==> config.mk <==
export PLATFORM = ihp-sg13g2
export DESIGN_NAME = adder_inverse_flat
export DESIGN_NICKNAME = d
export VERILOG_FILES = /design/src/rtl/adder_inverse_if.sv /design/src/rtl/adder_inverse.sv /design/src/flat_wrapper.sv
export SDC_FILE = /design/constraint.sdc
export NUM_CORES = 1
export LEC_CHECK = 0
export BUFFER_PORTS_ARGS = -buffer_cell sg13g2_buf_2
export CORE_MARGIN = 20
export CORE_UTILIZATION = 52
export CTS_BUF_LIST = sg13g2_buf_16
export CTS_CLUSTER_SIZE = 6
export DETAILED_ROUTE_END_ITERATION = 8
export PLACE_DENSITY = 0.84
export SLEW_MARGIN = 10
export SYNTH_ARGS = -nofsm -noshare
export SYNTH_HDL_FRONTEND = slang
export SYNTH_SLANG_ARGS = --single-unit
==> constraint.sdc <==
create_clock -name clk -period 1.25 [get_ports clk]
set_input_delay 0.1875 -clock clk [delete_from_list [all_inputs] [get_ports clk]]
set_output_delay 0.1875 -clock clk [all_outputs]
set_load 0.02 [all_outputs]
==> src/rtl/adder_inverse_if.sv <==
// Valid/ready bus for the operand-recovery block.
// The master drives the sum/operand pair and consumes the result.
interface adder_inverse_if;
  logic [6:0] s;
  logic [5:0] y;
  logic       in_valid;
  logic       in_ready;
  logic [5:0] x;
  logic       err;
  logic       out_valid;
  logic       out_ready;

  modport master (
    output s, y, in_valid, out_ready,
    input  in_ready, x, err, out_valid
  );

  modport slave (
    input  s, y, in_valid, out_ready,
    output in_ready, x, err, out_valid
  );
endinterface

==> src/rtl/adder_inverse.sv <==
// Recovers x = s - y from a 7-bit sum and 6-bit operand, one bit per clock, LSB first.
// err flags pairs that no 6-bit + 6-bit addition can produce.
module adder_inverse (
  input  logic         clk,
  input  logic         rst,
  adder_inverse_if.slave bus
);
  typedef enum logic [1:0] {IDLE, RUN, DONE} state_e;

  state_e     state_q, state_d;
  logic [6:0] s_q, s_d, y_q, y_d, d_q, d_d;
  logic [2:0] i_q, i_d;
  logic       b_q, b_d;
  logic [5:0] x_q, x_d;
  logic       err_q, err_d;
  logic       in_ready_q, in_ready_d;
  logic       out_valid_q, out_valid_d;
  logic       diff_bit, borrow_nxt;

  always_comb begin
    diff_bit   = s_q[i_q] ^ y_q[i_q] ^ b_q;
    borrow_nxt = (~s_q[i_q] & y_q[i_q]) | (~(s_q[i_q] ^ y_q[i_q]) & b_q);

    state_d     = state_q;
    s_d         = s_q;
    y_d         = y_q;
    d_d         = d_q;
    i_d         = i_q;
    b_d         = b_q;
    x_d         = x_q;
    err_d       = err_q;
    in_ready_d  = in_ready_q;
    out_valid_d = out_valid_q;

    case (state_q)
      IDLE: begin
        if (bus.in_valid) begin
          s_d        = bus.s;
          y_d        = {1'b0, bus.y};
          i_d        = 3'd0;
          b_d        = 1'b0;
          in_ready_d = 1'b0;
          state_d    = RUN;
        end
      end
      RUN: begin
        d_d[i_q] = diff_bit;
        b_d      = borrow_nxt;
        i_d      = i_q + 3'd1;
        // Final bit: d[6] and the last borrow come from this edge's computation.
        if (i_q == 3'd6) begin
          x_d         = d_q[5:0];
          err_d       = borrow_nxt | diff_bit;
          out_valid_d = 1'b1;
          state_d     = DONE;
        end
      end
      DONE: begin
        if (bus.out_ready) begin
          out_valid_d = 1'b0;
          in_ready_d  = 1'b1;
          state_d     = IDLE;
        end
      end
      default: begin
        out_valid_d = 1'b0;
        in_ready_d  = 1'b1;
        state_d     = IDLE;
      end
    endcase
  end

  always_ff @(posedge clk) begin
    if (rst) begin
      state_q     <= IDLE;
      s_q         <= '0;
      y_q         <= '0;
      d_q         <= '0;
      i_q         <= '0;
      b_q         <= 1'b0;
      x_q         <= '0;
      err_q       <= 1'b0;
      in_ready_q  <= 1'b1;
      out_valid_q <= 1'b0;
    end else begin
      state_q     <= state_d;
      s_q         <= s_d;
      y_q         <= y_d;
      d_q         <= d_d;
      i_q         <= i_d;
      b_q         <= b_d;
      x_q         <= x_d;
      err_q       <= err_d;
      in_ready_q  <= in_ready_d;
      out_valid_q <= out_valid_d;
    end
  end

  assign bus.in_ready  = in_ready_q;
  assign bus.out_valid = out_valid_q;
  assign bus.x         = x_q;
  assign bus.err       = err_q;
endmodule
==> src/flat_wrapper.sv <==
// flat-port wrapper written by rule: the top's interface ports become plain ports
module adder_inverse_flat 
  (clk, rst, bus_s, bus_y, bus_in_valid, bus_out_ready, bus_in_ready, bus_x, bus_err, bus_out_valid);
  adder_inverse_if bus_i ();
  input  logic clk;
  input  logic rst;
  input wire logic [$bits(bus_i.s)-1:0] bus_s;
  input wire logic [$bits(bus_i.y)-1:0] bus_y;
  input wire logic [$bits(bus_i.in_valid)-1:0] bus_in_valid;
  input wire logic [$bits(bus_i.out_ready)-1:0] bus_out_ready;
  output wire logic [$bits(bus_i.in_ready)-1:0] bus_in_ready;
  output wire logic [$bits(bus_i.x)-1:0] bus_x;
  output wire logic [$bits(bus_i.err)-1:0] bus_err;
  output wire logic [$bits(bus_i.out_valid)-1:0] bus_out_valid;
  assign bus_i.s = bus_s;
  assign bus_i.y = bus_y;
  assign bus_i.in_valid = bus_in_valid;
  assign bus_i.out_ready = bus_out_ready;
  assign bus_in_ready = bus_i.in_ready;
  assign bus_x = bus_i.x;
  assign bus_err = bus_i.err;
  assign bus_out_valid = bus_i.out_valid;
  adder_inverse u_core (.clk(clk), .rst(rst), .bus(bus_i));
endmodule
; ---- Word level (Yosys, flattened, before mapping)
; Cells that the tools add are included.
[classes]
eq_ne = 6
reduce_logical = 9
muxes = 20
bitwise_logic = 10
n_addsub = 1
order_cmp = 2
[ops]
columns = op, n
row1 = 3-bit AND reduction, 3
row2 = 7-bit bitwise mux, 1
row3 = 1-bit 2-to-1 mux, 7
row4 = 1-bit binary-select mux with 3-bit select, 2
row5 = 2-bit 2-to-1 mux, 3
row6 = 1-bit case mux with 3 select lines, 2
row7 = 2-bit case mux with 3 select lines, 1
row8 = 3-bit case mux with 2 select lines, 1
row9 = 2-bit AND reduction, 3
row10 = "3-bit by 4-bit < comparator with 1-bit output, second input constant", 1
row11 = "2-bit != test, second input constant", 2
row12 = 1-bit NOT, 4
row13 = "3-bit by 1-bit adder with 3-bit output, second input constant", 1
row14 = 1-bit demux with 3-bit select, 1
row15 = "3-bit == test, second input constant", 1
row16 = "3-bit by 1-bit greater-or-equal comparator with 1-bit output, second input constant", 1
row17 = 3-bit 2-to-1 mux, 1
row18 = 1-bit AND, 2
row19 = "2-bit by 1-bit == test with 1-bit output, second input constant", 1
row20 = "2-bit == test, second input constant", 1
row21 = 2-bit logical NOT, 1
row22 = "2-bit by 1-bit != test with 1-bit output, second input constant", 1
row23 = 1-bit OR, 2
row24 = 1-bit case mux with 2 select lines, 1
row25 = 3 further kinds, 4
[word_totals]
out_inout_bits = 9
inputBits = 17
ff_bits = 35
word_cells = 58

; ---- Logic depth before layout (Yosys ltp)
[logic_depth]
depth_word = 7
depth_mapped = 8
depth_no_buf = 5

; ---- Worst setup path after synthesis
; Ideal clock, no wire load.
[synth_timing]
kind = reg2reg
startpoint = register u_core.i_q[2]
endpoint = register u_core.b_q
arrival_ps = 1051
setup_time_ps = 138
path_buffers = 2
path_slack_ps = 61
t_required_ps = 1112
path_stages_with_launch = 8
cell_sequence = dfrbpq_1 buf_16 mux2_1 nor3_2 or3_1 buf_8 a22oi_1 a221oi_1
[synth_via]
elab_chain_cells = 7
word_cells_on_any_way = 11
classes_between = mux: 5 / bitwise: 6
[synth_rtl]
columns = element, line
row1 = start: declaration, adder_inverse.sv:12  ; logic [2:0] i_q, i_d;
row2 = start signal: assignment, adder_inverse.sv:90  ; i_q <= i_d;
row3 = 1-bit binary-select mux with 3-bit select, adder_inverse.sv:22  ; borrow_nxt = (~s_q[i_q] & y_q[i_q]) | (~(s_q[i_q] ^ y_q[i_q]) & b_q);
row4 = 1-bit 2-to-1 mux (implied by the code), adder_inverse.sv:22
row5 = 1-bit bitwise XOR, adder_inverse.sv:22
row6 = 1-bit NOT, adder_inverse.sv:22
row7 = 1-bit AND, adder_inverse.sv:22
row8 = 1-bit OR *, adder_inverse.sv:22
row9 = 1-bit case mux with 2 select lines *, adder_inverse.sv:35  ; case (state_q)
row10 = end signal: assignment, adder_inverse.sv:80  ; b_q <= 1'b0;
row11 = end signal: assignment, adder_inverse.sv:91  ; b_q <= b_d;
row12 = end: declaration, adder_inverse.sv:13  ; logic b_q, b_d;
; Every way passes the cells marked *; elsewhere a longest branch is shown, timed or not. The select of a mux whose other input is x is not followed.
; A chain may end at the register's enable or synchronous reset.

; ---- Worst setup path after layout
[layout_timing]
startpoint = register u_core.i_q[2]
endpoint = register u_core.err_q, in the netlist u_core.bus.err
[layout_via]
elab_chain_cells = 7
word_cells_on_any_way = 14
classes_between = eq/ne: 1 / mux: 4 / bitwise: 8 / reduce/logical: 1
[layout_rtl]
columns = element, line
row1 = 1-bit binary-select mux with 3-bit select, "adder_inverse.sv:21, adder_inverse.sv:22"
row2 = 1-bit 2-to-1 mux (implied by the code), "adder_inverse.sv:21, adder_inverse.sv:22"
row3 = 1-bit bitwise XOR, "adder_inverse.sv:21, adder_inverse.sv:22"
row4 = 1-bit NOT, adder_inverse.sv:22
row5 = 1-bit AND, adder_inverse.sv:22
row6 = 1-bit OR, adder_inverse.sv:22
row7 = 1-bit OR, adder_inverse.sv:53  ; err_d = borrow_nxt | diff_bit;
row8 = end signal: assignment, adder_inverse.sv:93  ; err_q <= err_d;
row9 = end: declaration, adder_inverse.sv:15  ; logic err_q, err_d;
; Parallel ways exist; a longest one is shown, timed or not. The select of a mux whose other input is x is not followed.

==> metrics.txt <==
# TYPE chip_impl_metric gauge
chip_impl_metric{name="worst_hold_slack",unit="ps"} 177
chip_impl_metric{name="cts_htree_levels",unit=""} 3
chip_impl_metric{name="io_buffers",unit=""} 25
chip_impl_info{name="synth_top_area_cell",value="dfrbpq_1"} 1
chip_impl_metric{name="drt_first_pass_iters",unit=""} 4
chip_impl_metric{name="power-per-cell-area",unit="mW/mm²"} 702
chip_impl_metric{name="post_synth_inst_count",unit=""} 228
chip_impl_metric{name="finalHoldViolCount",unit=""} 0
chip_impl_metric{name="die_area",unit="mm²"} 0.0149
chip_impl_metric{name="metal3WireLength",unit="µm"} 2740
chip_impl_metric{name="critical_path.max_fanout",unit=""} 7
chip_impl_info{name="outcome",value="complete, no violations"} 1
chip_impl_metric{name="core_region_area",unit="mm²"} 0.00617
chip_impl_metric{name="drv_fanout",unit=""} 0
chip_impl_metric{name="seq_area",unit="mm²"} 0.00167
chip_impl_metric{name="grt_use_total",unit=""} 0.0670
chip_impl_metric{name="worst_pin_slew",unit="ps"} 227
chip_impl_metric{name="yosys_warnings",unit=""} 1
chip_impl_metric{name="utilization",unit=""} 0.733
chip_impl_metric{name="synth.lib_cells_used.distinct",unit=""} 28
chip_impl_metric{name="average_cell_area_after_synthesis",unit="µm²"} 15.4
chip_impl_metric{name="post-route-drc-count",unit=""} 0
chip_impl_metric{name="initial_antenna_violation_count",unit=""} 0
chip_impl_metric{name="num_tap_cells",unit=""} 0
chip_impl_metric{name="cts.clk_slew.worst_paths",unit="ps"} 20
chip_impl_info{name="end_kind",value="flop"} 1
chip_impl_metric{name="fin_skew",unit="ps"} 1.99
chip_impl_metric{name="final_ant_viol_nets",unit=""} 0
chip_impl_metric{name="cts_hold_buffers",unit=""} 0
chip_impl_metric{name="synth.cell_area",unit="mm²"} 0.00350
chip_impl_metric{name="ir_worst_vdd",unit="µV"} 7430
chip_impl_metric{name="final_worst_path_period_share",unit=""} 0.954
chip_impl_metric{name="initial_utilization",unit=""} 0.567
chip_impl_metric{name="maxCapViolations",unit=""} 0
chip_impl_metric{name="finalSetupViolations",unit=""} 0
chip_impl_info{name="layout.cells.most_common_list",value="48 x nand2_1, 34 x tiehi, 33 x dfrbpq_1, 30 x buf_2"} 1
chip_impl_metric{name="synth.top_cell.area_share",unit=""} 0.476
chip_impl_info{name="hold_path_end",value="u_core.b_q$_SDFFE_PP0P_"} 1
chip_impl_metric{name="grt_first_pass_wirelength",unit="µm"} 10900
chip_impl_metric{name="layout.nets",unit=""} 330
chip_impl_metric{name="number_of_cts_inserted_buffers",unit=""} 9
chip_impl_info{name="worst_setup_path_start_kind",value="flop"} 1
chip_impl_metric{name="wirelength_metal2",unit="µm"} 3670
chip_impl_metric{name="synth_sequential_area_ratio",unit=""} 0.476
chip_impl_metric{name="timing_max_transition_violations_final",unit=""} 0
chip_impl_metric{name="via_count",unit=""} 1832
chip_impl_info{name="ctsRootBufferMaster",value="buf_16"} 1
chip_impl_metric{name="floorplan.die.width",unit="µm"} 122
chip_impl_metric{name="routabilityCongestion",unit=""} 0.490
chip_impl_metric{name="critical_path_required_time",unit="ps"} 1290
chip_impl_metric{name="grt.overflow.total",unit=""} 0
chip_impl_metric{name="vias_per_cell",unit=""} 5.78
chip_impl_metric{name="worstPathArrival",unit="ps"} 1230
chip_impl_metric{name="detail_route.iter0.violations",unit=""} 145
chip_impl_metric{name="routed_wire_length_per_instance",unit="µm"} 21.7
chip_impl_metric{name="diodes",unit=""} 0
chip_impl_metric{name="die_y",unit="µm"} 122
chip_impl_metric{name="hold_path_depth",unit=""} 2
chip_impl_metric{name="reg2reg_depth",unit=""} 7
chip_impl_metric{name="metal4_wirelength",unit="µm"} 450
chip_impl_info{name="critical_path.reg2reg.endpoint",value="u_core.bus.err$_SDFFE_PP0P_"} 1
chip_impl_metric{name="relative_slew_slack",unit=""} 0.910
chip_impl_info{name="tritoncts_clock_tree",value="done"} 1
chip_impl_metric{name="final_layout_size_suffix_gt1_frac",unit=""} 0.164
chip_impl_metric{name="vias_in_the_first_global_route",unit=""} 1803
chip_impl_metric{name="maximum_number_of_pins_on_one_net_before_global_route_repair",unit=""} 9
chip_impl_metric{name="fillCellCount",unit=""} 295
chip_impl_info{name="hold_path_startpoint",value="rst"} 1
chip_impl_metric{name="postRouteWirelength",unit="µm"} 6870
chip_impl_info{name="grt_setup_unrepaired",value="true"} 1
chip_impl_metric{name="boundaryPins",unit=""} 26
chip_impl_metric{name="ys_ff_latch",unit=""} 34
chip_impl_metric{name="multi_input_comb_area",unit="mm²"} 0.00163
chip_impl_info{name="rr_startpoint",value="u_core.i_q[2]$_SDFFE_PP0P_"} 1
chip_impl_info{name="criticalPathCategory",value="flop to flop"} 1
chip_impl_info{name="area_contributors_post_synth",value="dfrbpq_1 48%, nand2_1 10%, a21oi_1 7.0%"} 1
chip_impl_metric{name="timing.fmax",unit="MHz"} 838
chip_impl_metric{name="cts_sinks",unit=""} 34
chip_impl_metric{name="placement_rows",unit=""} 20
chip_impl_metric{name="worst_skew_pair.late_latency",unit="ps"} 160
chip_impl_info{name="layout_commonest_cell",value="nand2_1"} 1
chip_impl_metric{name="place.detailed.hpwl",unit="µm"} 5210
chip_impl_info{name="hold_class",value="input port to flop"} 1
chip_impl_metric{name="ff2ff_setup_slack",unit="ps"} 60
chip_impl_metric{name="area_growth_syn_to_layout",unit="%"} 29.2
chip_impl_metric{name="final.min_clock_period",unit="ps"} 1190
chip_impl_metric{name="cts_max_path_buffers",unit=""} 2
chip_impl_metric{name="cellLeakagePower",unit="µW"} 0.128
==> worst max-delay path by stage <==
stage | startpoint | cells after the start | endpoint | slack [ps]
2_1_floorplan | u_core.i_q[2]$_SDFFE_PP0P_ | 7 | u_core.b_q$_SDFFE_PP0P_ | 60
3_3_place_gp | u_core.i_q[2]$_SDFFE_PP0P_ | 7 | u_core.bus.x[4]$_SDFFE_PP0P_ | 70
3_5_place_dp | u_core.i_q[2]$_SDFFE_PP0P_ | 7 | u_core.bus.x[2]$_SDFFE_PP0P_ | 40
4_1_cts | u_core.i_q[1]$_SDFFE_PP0P_ | 6 | u_core.d_q[4]$_SDFFE_PP0P_ | 30
5_1_grt | u_core.i_q[0]$_SDFFE_PP0P_ | 6 | u_core.d_q[4]$_SDFFE_PP0P_ | -3
6_report | u_core.i_q[2]$_SDFFE_PP0P_ | 7 | u_core.bus.err$_SDFFE_PP0P_ | 60
==> registers in the layout, summed over array words and instances (netlist names) <==
name	cells
u_core.state_q	2
u_core.b_q	1
u_core.d_q	6
u_core.s_q	7
u_core.bus.in_ready	1
u_core.i_q	3
u_core.bus.x	6
u_core.bus.err	1
u_core.bus.out_valid	1
u_core.y_q	6
==> worst max-delay path, stage by stage (launching register included) <==
cell      delay, ps
dfrbpq_1        200
buf_2           130
buf_1           120
nand3b_1        170
or2_2           190
nor2_1           70
nand4_1         130
nand3_1          60
==> report_power, final <==
group	internal, µW	switching, µW
logic	72.3	126
registers	1520	15.3
clock network	1060	382
==> per-layer routing <==
layer | track usage | part of all wire | up-vias
Metal5 | 0 | 0 | -
Metal4 | 0.00162 | 0.066 | 0
Metal3 | 0.0972 | 0.40 | 62
Metal2 | 0.179 | 0.54 | 805
Metal1 | - | - | 965
==> final cells by class <==
class / instances / share of cell area
multi-input cells: 170 / 0.361
repair buffers: 59 / 0.112
clock buffers: 9 / 0.0903
clock inverters: 6 / 0.00722
tie cells: 34 / 0.0546
flip-flops and latches: 34 / 0.369
inverters: 5 / 0.00602
==> repair_timing <==
item                                    in CTS  in global routing
setup buffers                                0                  4
resized for setup                            0                  9
endpoints found under the setup margin       0                 14
==> cells in the mapped netlist <==
master / n
nand4_1: 13
or3_1: 2
nor3_2: 2
nor2_1: 10
a21o_1: 1
a21oi_2: 1
nand2b_1: 5
inv_1: 5
tiehi: 1
nand3b_1: 3
a21oi_1: 27
buf_1: 13
nor2b_2: 2
nor2b_1: 4
nor3_1: 1
nand2_1: 48
or2_1: 2
buf_8: 2
nand3_1: 16
buf_2: 2
nor4_1: 9
a22oi_1: 2
and2_1: 2
buf_16: 1
dfrbpq_1: 34
o21ai_1: 12
mux2_1: 6
a221oi_1: 2
==> kinds of logic (layout without fill, tap and decap cells) <==
family / count (synthesis) / after routing / synth area share
buffers and inverters: 23 / 79 / 0.0664
DFF: 34 / 34 / 0.476
and+or+nand+nor: 119 / 119 / 0.301
other: 1 / 34 / 0.00207
muxes: 6 / 6 / 0.0311
AOI/OAI and AO/OA: 45 / 45 / 0.123
==> stage by stage <==
| stage | worst slack [ps] | cell area, µm² | power, µW | instances | TNS [ps] |
|---|---|---|---|---|---|
| 2_1_floorplan | 61.2 | 3740 | 1670 | 261 | 0 |
| 3_3_place_gp | 66.2 | 4000 | 1720 | 298 | 0 |
| 3_5_place_dp | 42.6 | 4000 | 1730 | 298 | 0 |
| 4_1_cts | 27.5 | 4440 | 3180 | 313 | 0 |
| 5_1_grt | -3.48 | 4520 | 3250 | 317 | -3.48 |
| 6_report | 57.0 | 4520 | 3170 | 317 | 0 |
Power figures use the tool's default switching activity.
